## config.mk

```make
export PLATFORM = ihp-sg13g2
export DESIGN_NAME = cache_miss_sequencer
export DESIGN_NICKNAME = d
export VERILOG_FILES = /design/src/rtl/cache_miss_sequencer_pkg.sv /design/src/rtl/cache_miss_sequencer_sat_counter.sv /design/src/rtl/cache_miss_sequencer.sv
export SDC_FILE = /design/constraint.sdc
export NUM_CORES = 1
export LEC_CHECK = 0
export ABC_AREA = 1
export ABC_CLOCK_PERIOD_IN_PS = 3150
export BUFFER_PORTS_ARGS = -buffer_cell sg13g2_buf_1
export CAP_MARGIN = 0
export CORE_ASPECT_RATIO = 1.2
export CORE_MARGIN = 30
export CORE_UTILIZATION = 35
export DETAILED_ROUTE_END_ITERATION = 6
export PLACE_DENSITY = 0.65
export REMOVE_ABC_BUFFERS = 1
export SYNTH_ARGS = -nofsm -noshare
export SYNTH_HDL_FRONTEND = slang
export SYNTH_SLANG_ARGS = --single-unit
```

## constraint.sdc

```tcl
create_clock -name clock -period 3.15 [get_ports clock]
set_input_delay 0.4725 -clock clock [delete_from_list [all_inputs] [get_ports clock]]
set_output_delay 0.4725 -clock clock [all_outputs]
set_load 0.1 [all_outputs]
```

## src/rtl/cache_miss_sequencer_pkg.sv

```systemverilog
// Shared definitions for the cache miss sequencer: field widths, FSM state
// encoding, the debug snapshot struct and address field helpers.
package cache_miss_sequencer_pkg;

  // Request / memory field widths
  localparam int ADDR_W     = 5;  // tag [4:2], index [1:0]
  localparam int TAG_W      = 3;
  localparam int IDX_W      = 2;
  localparam int DATA_W     = 3;
  localparam int MEM_ADDR_W = 4;

  // Width of the read-latency down-counter (MEM_LAT is at most 4)
  localparam int LAT_W      = 3;

  // Raw state codes, kept as plain constants for legacy tooling that
  // decodes the state bus numerically.
  localparam logic [2:0] ST_IDLE = 3'd0;
  localparam logic [2:0] ST_WB   = 3'd1;
  localparam logic [2:0] ST_RD   = 3'd2;
  localparam logic [2:0] ST_FILL = 3'd3;
  localparam logic [2:0] ST_DONE = 3'd4;

  // FSM state enumeration built on the raw codes above
  typedef enum logic [2:0] {
    S_IDLE = ST_IDLE,
    S_WB   = ST_WB,
    S_RD   = ST_RD,
    S_FILL = ST_FILL,
    S_DONE = ST_DONE
  } state_e;

  // Debug snapshot: current state plus the captured miss request
  typedef struct packed {
    state_e              state;
    logic                wren;
    logic                dirty;
    logic [TAG_W-1:0]    victim_tag;
    logic [ADDR_W-1:0]   addr;
  } miss_dbg_t;

  // Tag field of a request address
  function automatic logic [TAG_W-1:0] addr_tag(input logic [ADDR_W-1:0] a);
    return a[ADDR_W-1:IDX_W];
  endfunction

  // Index field of a request address
  function automatic logic [IDX_W-1:0] addr_index(input logic [ADDR_W-1:0] a);
    return a[IDX_W-1:0];
  endfunction

endpackage

```

## src/rtl/cache_miss_sequencer_sat_counter.sv

```systemverilog
// Saturating up-counter with synchronous clear. Clear wins over increment,
// so a reset coinciding with an increment leaves the count at zero.
module sat_counter #(
  parameter int WIDTH = 8
) (
  input  logic             clock,
  input  logic             clear,
  input  logic             inc,
  output logic [WIDTH-1:0] count
);

  // Count up on inc, stick at all-ones, clear synchronously
  always_ff @(posedge clock) begin
    if (clear) begin
      count <= '0;
    end else if (inc && (count != {WIDTH{1'b1}})) begin
      count <= count + 1'b1;
    end
  end

endmodule

```

## src/rtl/cache_miss_sequencer.sv

```systemverilog
// Cache miss sequencer: accepts one miss at a time from the cache, writes
// back a dirty victim, reads the missing word from main memory, delivers it
// as a one-cycle refill strobe and signals the end of the miss with done.
//
// Handshake: a miss transfers on a rising edge where req_valid=1 and
// req_ready=1. req_ready is high only in IDLE; the request and victim fields
// are captured on that edge and all request inputs are ignored until the
// sequencer is back in IDLE. A requester holding req_valid high through
// DONE is accepted on the first IDLE edge, leaving one idle cycle.
//
// Memory interface: mem_addr/mem_wren/mem_wdata are driven combinationally
// from the state. In RD the read address is held steady for MEM_LAT cycles
// (legal range 1..4) and mem_rdata is sampled on the edge leaving RD.
module cache_miss_sequencer
  import cache_miss_sequencer_pkg::*;
#(
  parameter int MEM_LAT = 2,
  parameter int CNT_W   = 8
) (
  input  logic                  clock,
  input  logic                  reset,
  // miss request from the cache
  input  logic                  req_valid,
  output logic                  req_ready,
  input  logic                  req_wren,
  input  logic [ADDR_W-1:0]     req_addr,
  input  logic                  victim_dirty,
  input  logic [TAG_W-1:0]      victim_tag,
  input  logic [DATA_W-1:0]     victim_data,
  // main memory
  output logic [MEM_ADDR_W-1:0] mem_addr,
  output logic [DATA_W-1:0]     mem_wdata,
  output logic                  mem_wren,
  input  logic [DATA_W-1:0]     mem_rdata,
  // refill to the cache
  output logic                  fill_valid,
  output logic [DATA_W-1:0]     fill_data,
  output logic [IDX_W-1:0]      fill_index,
  output logic [TAG_W-1:0]      fill_tag,
  // status
  output logic                  done,
  output logic                  busy,
  output logic [CNT_W-1:0]      wb_count,
  output logic [CNT_W-1:0]      fill_count,
  // debug view of the FSM and captured request
  output miss_dbg_t             dbg
);

  // Reload value of the read-latency down-counter
  localparam logic [LAT_W-1:0] LAT_LOAD = LAT_W'(MEM_LAT - 1);

  state_e               state;
  state_e               next_state;

  // Request captured on the accepting edge
  logic [ADDR_W-1:0]    addr_q;
  logic                 wren_q;
  logic                 dirty_q;
  logic [TAG_W-1:0]     vtag_q;
  logic [DATA_W-1:0]    vdata_q;

  logic [LAT_W-1:0]     lat_cnt;
  logic [DATA_W-1:0]    rdata_q;

  logic                 accept;
  logic                 rd_exit;
  logic                 enter_rd;

  assign accept   = (state == S_IDLE) && req_valid;
  assign rd_exit  = (state == S_RD) && (lat_cnt == '0);
  assign enter_rd = (state != S_RD) && (next_state == S_RD);

  // Next-state selection for the miss FSM
  always_comb begin
    next_state = state;
    case (state)
      S_IDLE: begin
        if (req_valid) begin
          if (victim_dirty)   next_state = S_WB;
          else if (!req_wren) next_state = S_RD;
          else                next_state = S_DONE;
        end
      end
      S_WB:    next_state = wren_q ? S_DONE : S_RD;
      S_RD:    next_state = (lat_cnt == '0) ? S_FILL : S_RD;
      S_FILL:  next_state = S_DONE;
      S_DONE:  next_state = S_IDLE;
      default: next_state = S_IDLE;
    endcase
  end

  // State register; reset abandons any miss in progress
  always_ff @(posedge clock) begin
    if (reset) begin
      state <= S_IDLE;
    end else begin
      state <= next_state;
    end
  end

  // Capture the request and victim on the accepting edge only
  always_ff @(posedge clock) begin
    if (reset) begin
      addr_q  <= '0;
      wren_q  <= 1'b0;
      dirty_q <= 1'b0;
      vtag_q  <= '0;
      vdata_q <= '0;
    end else if (accept) begin
      addr_q  <= req_addr;
      wren_q  <= req_wren;
      dirty_q <= victim_dirty;
      vtag_q  <= victim_tag;
      vdata_q <= victim_data;
    end
  end

  // Memory read latency: load on RD entry, count down while in RD
  always_ff @(posedge clock) begin
    if (reset) begin
      lat_cnt <= '0;
    end else if (enter_rd) begin
      lat_cnt <= LAT_LOAD;
    end else if ((state == S_RD) && (lat_cnt != '0)) begin
      lat_cnt <= lat_cnt - 1'b1;
    end
  end

  // Hold the memory read data sampled on the edge leaving RD
  always_ff @(posedge clock) begin
    if (reset) begin
      rdata_q <= '0;
    end else if (rd_exit) begin
      rdata_q <= mem_rdata;
    end
  end

  // Memory port: writes only in WB, read address only in RD, zero elsewhere
  always_comb begin
    mem_addr  = '0;
    mem_wdata = '0;
    mem_wren  = 1'b0;
    case (state)
      S_WB: begin
        mem_wren  = 1'b1;
        mem_addr  = {vtag_q[MEM_ADDR_W-IDX_W-1:0], addr_index(addr_q)};
        mem_wdata = vdata_q;
      end
      S_RD: begin
        mem_addr  = addr_q[MEM_ADDR_W-1:0];
      end
      default: begin
        mem_addr  = '0;
      end
    endcase
  end

  // Refill strobe and completion strobe, zero outside their states
  always_comb begin
    fill_valid = 1'b0;
    fill_data  = '0;
    fill_index = '0;
    fill_tag   = '0;
    done       = 1'b0;
    if (state == S_FILL) begin
      fill_valid = 1'b1;
      fill_data  = rdata_q;
      fill_index = addr_index(addr_q);
      fill_tag   = addr_tag(addr_q);
    end
    if (state == S_DONE) begin
      done = 1'b1;
    end
  end

  assign req_ready = (state == S_IDLE);
  assign busy      = ~req_ready;

  // Debug snapshot of the FSM and the captured request
  always_comb begin
    dbg            = '0;
    dbg.state      = state;
    dbg.wren       = wren_q;
    dbg.dirty      = dirty_q;
    dbg.victim_tag = vtag_q;
    dbg.addr       = addr_q;
  end

  // One increment per writeback cycle; reset clears and suppresses it
  sat_counter #(.WIDTH(CNT_W)) u_wb_count (
    .clock (clock),
    .clear (reset),
    .inc   (state == S_WB),
    .count (wb_count)
  );

  // One increment per refill cycle; reset clears and suppresses it
  sat_counter #(.WIDTH(CNT_W)) u_fill_count (
    .clock (clock),
    .clear (reset),
    .inc   (state == S_FILL),
    .count (fill_count)
  );

endmodule
```

==> results of run 1 <==
[power by group]
group / total (mW) / switching (mW) / internal, mW
combinational: 0.258 / 0.213 / 0.0452
clock: 0.217 / 0.110 / 0.107
sequential: 0.718 / 0.0173 / 0.701
[state kept, by name (all words and copies together), names as in the netlist]
register            count
addr_q                  5
dirty_q                 1
lat_cnt                 3
rdata_q                 3
state                   3
u_fill_count.count      8
u_wb_count.count        8
vdata_q                 3
vtag_q                  3
wren_q                  1
[layer usage]
| metal | share of wire, % | routed length (um) | vias to the layer above |
|---|---|---|---|
| Metal5 | 0 | 0 | - |
| Metal4 | 1.4 | 117 | 0 |
| Metal3 | 47 | 3850 | 22 |
| Metal2 | 52 | 4270 | 751 |
| Metal1 | - | - | 1026 |
[tightest hold or removal path: stages, from the launching register on]
cell,delay [ps]
dfrbpq_1,180
inv_1,30
a21oi_1,50
[kinds of logic after synthesis]
| kind of cell | after synthesis |
|---|---|
| simple gates | 93 |
| compound gates | 57 |
| buf+inv | 47 |
| flops | 38 |
| xor+xnor | 10 |
| other cells | 1 |
[cells in the final DEF (no fill, tap or decap)]
cell,n
tiehi,38
nor3_2,3
a22oi_1,1
nor2b_1,3
nor3_1,2
buf_1,78
buf_4,9
nand2_1,25
nor2_1,25
nand2b_1,2
inv_1,39
dfrbpq_1,38
o21ai_1,22
nand3b_1,2
and2_1,1
nand4_1,2
a21oi_1,34
xnor2_1,8
nand3_1,28
xor2_1,2
[through the flow]
step | power (mW) | hold slack (ps) | utilization (%)
2_1_floorplan | 0.928 | 270 | -
3_3_place_gp | 0.984 | 277 | 43.1
3_5_place_dp | 0.987 | 277 | 43.1
4_1_cts | 1.21 | 291 | 44.5
5_1_grt | 1.24 | 310 | 44.5
6_report | 1.19 | 292 | 44.5
[layout make-up]
cell class	count	area, um2	area share [%]
clock inverters	2	10.9	0.242
flip-flops and latches	38	1860	41.4
tie cells	38	276	6.13
multi-input cells	160	1450	32.2
clock buffers	9	131	2.91
repair buffers	78	566	12.6
inverters	37	201	4.48
[worst max-delay path by stage]
stage / end / startpoint / cells past startpoint
after floorplan: fill_data[0] / state[0] / 4
after global placement: mem_addr[1] / state[2] / 6
after detailed placement: mem_addr[0] / state[2] / 6
after CTS: mem_addr[0] / state[2] / 6
after global routing: mem_addr[0] / state[2] / 6
final: mem_addr[1] / state[2] / 6
==> flow_summary_export.csv, run 1 <==
group,metric,value,unit
cts,clk_path_buf_depth,2,
sta,setup_viol,0,
final_layout,diodes,0,
yosys,ys_seq_area_share,51.7,%
power,powerDensity,265,mW/mm2
worst_setup_path,r2r-start,"state[1]",
yosys,synthTopCellsByCount,"dfrbpq_1, inv_1, a21oi_1, nand3_1",
grt,gr-usage-metal3,7.15,%
min_path,min_from,"dirty_q",
routing,dr.pass1.iters,4,
final_layout,drive_gt1_share,3.31,%
yosys,avgSynthCellArea,14.6,um2
routing,post-route-drc-count,0,
sta,fin_skew,5.11,ps
min_path,hold_end,"dirty_q",
floorplan,start_util,35.7,%
worst_setup_path,end_kind,"primary output",
grt,use_metal2,11.2,%
place,portBuffers,67,
yosys,synth-seq-cells,38,
worst_setup_path,worst-path-max-fanout,8,
floorplan,fp.dieW,153,um
cts,cts_setup_buffers,0,
routing,routedWlPerCell,22.8,um
sta,fin_setup_tns,0,ps
yosys,synth_comb_area_leader,"simple AND/OR/NAND/NOR gates",
yosys,synth_area_leaders,"dfrbpq_1, a21oi_1, nand3_1",
cts,cts_made_buffers,9,
power,ir_drop,1180,uV
worst_setup_path,reg2reg_depth,7,
grt,grt_max_degree,9,
yosys,yosys.area_share.simple,21.8,%
worst_setup_path,crit_buf_inv,3,
routing,wl,8240,um
cts,ctsHoldBuffers,0,
final_layout,fill_cells,647,
floorplan,die-area,0.0261,mm2
cts,cts_root_buffer,"buf_4",
yosys,synth-xor-area-share,4.03,%
worst_setup_path,max_stage_delay,360,ps
yosys,netlist_area,0.00360,mm2
floorplan,placeableCoreArea,0.0101,mm2
routing,via_count,1799,
grt,grtUsagemetal4,0,%
grt,grt_pass1_wl,12500,um
worst_setup_path,worstPathCellList,"inv_1 -> nand2_1 -> nor2_1 -> inv_1 -> a21oi_1 -> buf_1",
final_layout,layout.cells.non_filler,362,
worst_setup_path,worstPathArrival,1570,ps
outcome,run_status,"finished, final reports clean",
yosys,yosys.cell_count.top_type,"dfrbpq_1",
place,placed_cells,351,
min_path,hp-class,"reg2reg",
sta,slew_headroom,81.9,%
cts,clock_latency,230,ps
sta,fin_ws,1110,ps
final_layout,fin_nets,381,
floorplan,num_rows,29,
worst_setup_path,crit_top_cell,"inv_1",
cts,cts.sinks,38,
worst_setup_path,critPathKind,"reg2out",
yosys,ys.flop_type,"dfrbpq_1",
sta,rsz0062_at_grt,"no",
routing,drt_iter0_markers,99,
sta,min_period,2040,ps
worst_setup_path,ff2ff_setup_slack,1850,ps
cts,h-tree-depth,3,
grt,busiest_layer,"Metal2",
sta,tightestPinTransition,454,ps
floorplan,die_h,171,um
routing,routed_via_density,4.97,
worst_setup_path,start_kind,"flip-flop",
sta,drv_fanout,0,
yosys,synth_top_area_share,51.7,%
routing,ant_nets,0,
worst_setup_path,critPathTopFamily,"buffers and inverters",
floorplan,tapCellCount,0,
run,maxCapViolations,0,
floorplan,pin_count,68,
sta,slew_violations,0,
yosys,synth-compound-area-share,14.4,%
final_layout,syn_to_final_growth,24.8,%
sta,period_share,64.8,%
place,place.gp.congestion,0.539,
yosys,synth_top_area_cell,"dfrbpq_1",
grt,grt_pass1_vias,1790,
place,dp_worst_setup_slack,1340,ps
power,leakagePower,359,nW
min_path,holdPathStages,2,
yosys,yosys_warnings,1,
place,hpwl,6800,um
grt,grt_overflow,0,
yosys,synth_cells,246,
worst_setup_path,required,2680,ps
sta,hold_viol,0,
grt,grt_antenna_before_repair,0,
yosys,yosysUniqueCellTypes,20,
sta,max_freq,0.490,GHz
yosys,synthMuxAreaShare,0,%
place,place_area,0.00435,mm2
final_layout,final_area,0.00450,mm2
cts,cts-resized-gates,0,
grt,grt.total_usage,4.45,%
cts,cts_tree,"done",
worst_setup_path,r2r-end,"lat_cnt[0]",
worst_setup_path,slowest_stage,"buf_1",
cts,clk_pin_slew,40,ps
No activity file was read; power rests on OpenSTA's default activity.
==> run 2, diff against run 1 <==
- ABC_CLOCK_PERIOD_IN_PS: 3150 -> 2100
- clock period: 3.15 -> 2.1 ns (I/O delays scaled with it)
==> run 2 against run 1 <==
  * Global-route usage about the same
  * Final area unchanged
  * Sequential cell count stayed put
  * Total power grew 50%
  * Critical endpoint unchanged
  * Highest routed layer unchanged
  * Core utilization did not move
==> flow_summary_export.csv, run 2 (synthesis results as in run 1) <==
group,metric,value,unit
outcome,run_status,"finished, final reports clean",
cts,cts_setup_buffers,0,
power,ir_drop,1930,uV
power,p_int,1.28,mW
worst_setup_path,slowest_stage,"buf_1",
routing,wl,8150,um
place,place_area,0.00435,mm2
routing,via_count,1817,
power,power_frac_comb,21.5,%
sta,period_share,87.2,%
grt,grt.total_usage,4.44,%
routing,drt_iter0_markers,127,
grt,grt_pass1_wl,12400,um
place,portBuffers,67,
run,maxCapViolations,0,
power,clkPwrFrac,18.3,%
floorplan,tapCellCount,0,
worst_setup_path,start_kind,"flip-flop",
floorplan,fp.dieW,153,um
place,dp_worst_setup_slack,456,ps
min_path,hp-class,"in2reg",
worst_setup_path,reg2reg_depth,8,
final_layout,final_area,0.00450,mm2
final_layout,drive_gt1_share,3.31,%
worst_setup_path,max_stage_delay,360,ps
cts,cts-resized-gates,0,
cts,cts_root_buffer,"buf_4",
worst_setup_path,crit_top_cell,"inv_1",
cts,clk_pin_slew,40,ps
floorplan,die_h,171,um
sta,tightestPinTransition,449,ps
grt,grt_antenna_before_repair,0,
routing,routedWlPerCell,22.5,um
place,hpwl,6710,um
place,place.gp.congestion,0.537,
worst_setup_path,worstPathCellList,"inv_1 -> nand2_1 -> nor2_1 -> inv_1 -> a21oi_1 -> buf_1",
sta,slew_violations,0,
sta,hold_viol,0,
routing,post-route-drc-count,0,
floorplan,pin_count,68,
final_layout,syn_to_final_growth,24.8,%
worst_setup_path,end_kind,"primary output",
final_layout,mostFrequentLayoutCells,"buf_1, inv_1, dfrbpq_1, tiehi, a21oi_1",
sta,slew_headroom,82.1,%
floorplan,die-area,0.0261,mm2
worst_setup_path,worstPathArrival,1520,ps
sta,min_period,1830,ps
final_layout,reg_top3,"u_fill_count.count: 8 flops, u_wb_count.count: 8 flops, addr_q: 5 flops",
routing,ant_nets,0,
final_layout,final_common_cell,"buf_1",
final_layout,fin_nets,381,
sta,fin_ws,269,ps
worst_setup_path,required,1780,ps
grt,grt_overflow,0,
floorplan,num_rows,29,
routing,routed_via_density,5.02,
sta,rsz0062_at_grt,"no",
cts,clock_latency,230,ps
cts,clk_path_buf_depth,2,
cts,cts_tree,"done",
floorplan,placeableCoreArea,0.0101,mm2
cts,h-tree-depth,3,
power,switchingPower,0.511,mW
sta,fin_skew,5.54,ps
power,leakagePower,360,nW
cts,cts.sinks,38,
sta,setup_viol,0,
final_layout,fill_cells,645,
sta,drv_fanout,0,
routing,dr.pass1.iters,4,
grt,grt_pass1_vias,1825,
power,p_sw_share,28.6,%
worst_setup_path,worst-path-max-fanout,8,
power,powerDensity,398,mW/mm2
cts,ctsHoldBuffers,0,
min_path,holdPathStages,3,
power,power_frac_seq,60.2,%
worst_setup_path,critPathKind,"reg2out",
grt,grt_max_degree,9,
sta,max_freq,0.546,GHz
cts,cts_made_buffers,9,
final_layout,diodes,0,
floorplan,start_util,35.7,%
[run 2: cell counts in the layout (fill, tap and decap cells not counted)]
No cell type changed its count.
[run 2: metrics by stage]
step / std cells / util, % / power, mW / setup TNS, ps / hold WS (ps)
after global routing: 362 / 44.5 / 1.87 / 0 / 221
after global placement: 351 / 43.1 / 1.48 / 0 / 277
after floorplan: 273 / - / 1.39 / -17870 / 270
after CTS: 362 / 44.5 / 1.81 / 0 / 232
final: 362 / 44.5 / 1.79 / 0 / 246
after detailed placement: 351 / 43.1 / 1.48 / 0 / 284
[run 2: layout make-up]
| class | instances | area, um2 | share of cell area, % |
|---|---|---|---|
| clock inverters | 2 | 10.9 | 0.242 |
| flip-flops and latches | 38 | 1860 | 41.4 |
| multi-input cells | 160 | 1450 | 32.2 |
| inverters | 37 | 201 | 4.48 |
| clock buffers | 9 | 131 | 2.91 |
| tie cells | 38 | 276 | 6.13 |
| repair buffers | 78 | 566 | 12.6 |
[run 2: worst paths after layout]
kind	start	endpoint	slack, ps
setup / recovery	state[2]	mem_addr[1]	270
hold / removal	mem_rdata[1]	rdata_q[1]	250
setup reg to reg	state[2]	u_fill_count.count[0]	820
hold reg to reg	vdata_q[0]	vdata_q[0]	290
[run 2: metal layers]
layer | track usage, % | wire (um) | vias up
Metal5 | 0 | 0 | -
Metal3 | 7.25 | 3940 | 21
Metal2 | 11.0 | 4030 | 770
Metal4 | 0 | 187 | 0
Metal1 | - | - | 1026
[run 2: power groups by stage]
stage	Sequential, mW	Clock [mW]	Combinational, mW
after floorplan	1.21	0	0.178
after global placement	1.09	0	0.389
after detailed placement	1.09	0	0.390
after CTS	1.08	0.342	0.391
after global routing	1.08	0.375	0.414
final	1.08	0.328	0.386
[run 2: critical path: cells and delay by family (launching register included)]
kind	cells	cell delay [ps]
flops	1	200
buf+inv	3	620
compound gates	1	100
simple gates	2	360
==> run 3, diff against run 2 <==
- CORE_UTILIZATION: 35 -> 50
- GPL_TIMING_DRIVEN: not set -> 0
- PLACE_DENSITY: 0.65 -> 0.86
- SYNTH_HIERARCHICAL: not set -> 1
==> run 3 against run 2 <==
  * Global-route usage is 0.80 points higher
  * Routed wire length decreased by 2.7%
  * Combinational power up 18%
  * Synthesized area grew 0.35%
  * Largest cell class unchanged
  * Critical path type unchanged
  * Largest power group unchanged
==> flow_summary_export.csv, run 3 <==
group,metric,value,unit
final_layout,multiInputGateArea,0.00144,mm2
power,ir_drop,4850,uV
worst_setup_path,worst-path-max-fanout,8,
sta,period_share,88.1,%
worst_setup_path,end_kind,"primary output",
final_layout,fin_nets,390,
routing,routedWlPerCell,21.4,um
place,dp_worst_setup_slack,469,ps
sta,fin_ws,250,ps
yosys,yosys.cell_count.top_type,"inv_1",
cts,cts.sinks,38,
cts,cts-resized-gates,0,
final_layout,seq_area,0.00186,mm2
sta,fin_skew,5.16,ps
cts,cts_made_buffers,9,
grt,grt_pass1_vias,1865,
power,p_total,1.87,mW
yosys,avgSynthCellArea,14.3,um2
grt,grt_pass1_wl,12200,um
yosys,ys.flop_type,"dfrbpq_1",
final_layout,reg_top3,"u_fill_count/count: 8 flops, u_wb_count/count: 8 flops, addr_q: 5 flops",
worst_setup_path,r2r-start,"state[0]",
yosys,yosysUniqueCellTypes,21,
floorplan,pin_count,68,
yosys,synthTopCellsByCount,"inv_1, dfrbpq_1, a21oi_1, nand2_1, nor2_1",
worst_setup_path,crit_buf_inv,2,
sta,slew_violations,0,
place,hpwl,6590,um
yosys,ys_seq_area_share,51.5,%
final_layout,diodes,0,
sta,fin_setup_tns,0,ps
floorplan,die-area,0.0211,mm2
grt,grt_overflow,0,
routing,via_count,1841,
routing,wl,7930,um
worst_setup_path,worstPathCellList,"nor2b_2 -> nand2_1 -> inv_1 -> buf_1",
worst_setup_path,worstPathArrival,1540,ps
routing,route.metal3.wl,3930,um
yosys,synth_area_leaders,"dfrbpq_1, a21oi_1, nand2_1",
sta,tightestPinTransition,442,ps
worst_setup_path,critPathKind,"reg2out",
yosys,synth_top_area_cell,"dfrbpq_1",
power,leakagePower,167,nW
sta,slew_headroom,82.4,%
cts,ctsHoldBuffers,0,
worst_setup_path,slowest_stage,"buf_1",
sta,min_period,1850,ps
cts,h-tree-depth,3,
worst_setup_path,required,1780,ps
run,maxCapViolations,0,
floorplan,die_h,153,um
final_layout,final_area,0.00453,mm2
final_layout,mostFrequentLayoutCells,"buf_1, inv_1, dfrbpq_1, tiehi, a21oi_1",
grt,grt.total_usage,5.23,%
final_layout,final_common_cell,"buf_1",
yosys,yosys_warnings,5,
routing,wl_metal4,153,um
power,powerDensity,413,mW/mm2
floorplan,fp.dieW,138,um
routing,wirelength_metal2,3850,um
place,place_area,0.00439,mm2
worst_setup_path,max_stage_delay,400,ps
sta,hold_viol,0,
grt,grt_max_degree,9,
sta,rsz0062_at_grt,"no",
cts,clk_pin_slew,40,ps
worst_setup_path,start_kind,"flip-flop",
yosys,synth-seq-cells,38,
worst_setup_path,reg2reg_depth,8,
worst_setup_path,ff2ff_setup_slack,700,ps
routing,drt_iter0_markers,129,
floorplan,num_rows,24,
worst_setup_path,cp.depth,4,
final_layout,syn_to_final_growth,25.4,%
final_layout,fill_cells,391,
routing,ant_nets,0,
yosys,synth_top_area_share,51.5,%
place,place.gp.congestion,0.553,
cts,cts_root_buffer,"buf_4",
floorplan,tapCellCount,0,
cts,cts_setup_buffers,0,
cts,cts_tree,"done",
place,portBuffers,67,
min_path,holdPathStages,3,
routing,post-route-drc-count,0,
yosys,synth_cells,252,
outcome,run_status,"finished, final reports clean",
sta,drv_fanout,0,
routing,dr.pass1.iters,4,
final_layout,drive_gt1_share,6.20,%
min_path,hp-class,"in2reg",
yosys,netlist_area,0.00361,mm2
grt,grt_antenna_before_repair,0,
worst_setup_path,critPathTopFamily,"buffers and inverters",
sta,setup_viol,0,
floorplan,placeableCoreArea,0.00701,mm2
sta,max_freq,0.540,GHz
worst_setup_path,crit_path_start,"state[0]",
routing,routed_via_density,4.96,
min_path,min_from,"req_wren",
cts,clock_latency,230,ps
floorplan,start_util,51.6,%
cts,clk_path_buf_depth,2,
[run 3: changes by cell type after synthesis, moves of 3 or more]
cell     delta
nand3_1    -15
nor3_1      +5
nor2_1      +3
nand2_1     +9
buf_2       -4
inv_1       +7
o21ai_1     -3
nand2_2     +6
[run 3: layer usage]
layer / GRT usage, % / share of wire (%) / vias to the layer above
Metal5: 0 / 0 / -
Metal4: 0 / 1.9 / 0
Metal3: 9.13 / 50 / 31
Metal2: 12.1 / 49 / 777
Metal1: - / - / 1033
[run 3: power breakdown]
group | switching [mW] | internal [mW]
registers | 0.0284 | 1.06
logic | 0.377 | 0.0775
clock network | 0.166 | 0.160
[run 3: kinds of logic (layout without fill, tap and decap cells)]
group                  Yosys count  after routing  share of synthesized area [%]
AO/OA/AOI/OAI                   55             55                           13.9
XOR/XNOR                         6              6                           2.41
buffers and inverters           50            134                           8.08
flip-flops                      38             38                           51.5
other                            3             38                          0.602
AND/OR/NAND/NOR                100            100                           23.5
[run 3: through the flow]
| stage | hold WS (ps) | instances | util, % |
|---|---|---|---|
| finish | 286 | 371 | 64.6 |
| global route | 270 | 371 | 64.6 |
| CTS | 275 | 371 | 64.6 |
| detailed placement | 286 | 360 | 62.6 |
| global placement | 278 | 349 | 61.5 |
| floorplan | 268 | 282 | - |
[run 3: worst paths after layout]
path	end
worst max register to register	u_fill_count/count[6]
worst max-delay path	mem_wren
worst min register to register	lat_cnt[2]
worst min-delay path	wren_q
[run 3: final cells by class]
cell class	instances	share of cell area, %
sequential	38	41.1
multi-input combinational	161	31.8
clock buffer	9	2.88
tie	38	6.09
timing repair buffer	78	12.5
inverter	45	5.45
clock inverter	2	0.240
[run 3: worst min-delay path, cell delays in order]
cell and delay [ps]:
buf_1 70, inv_1 40, a21oi_1 60
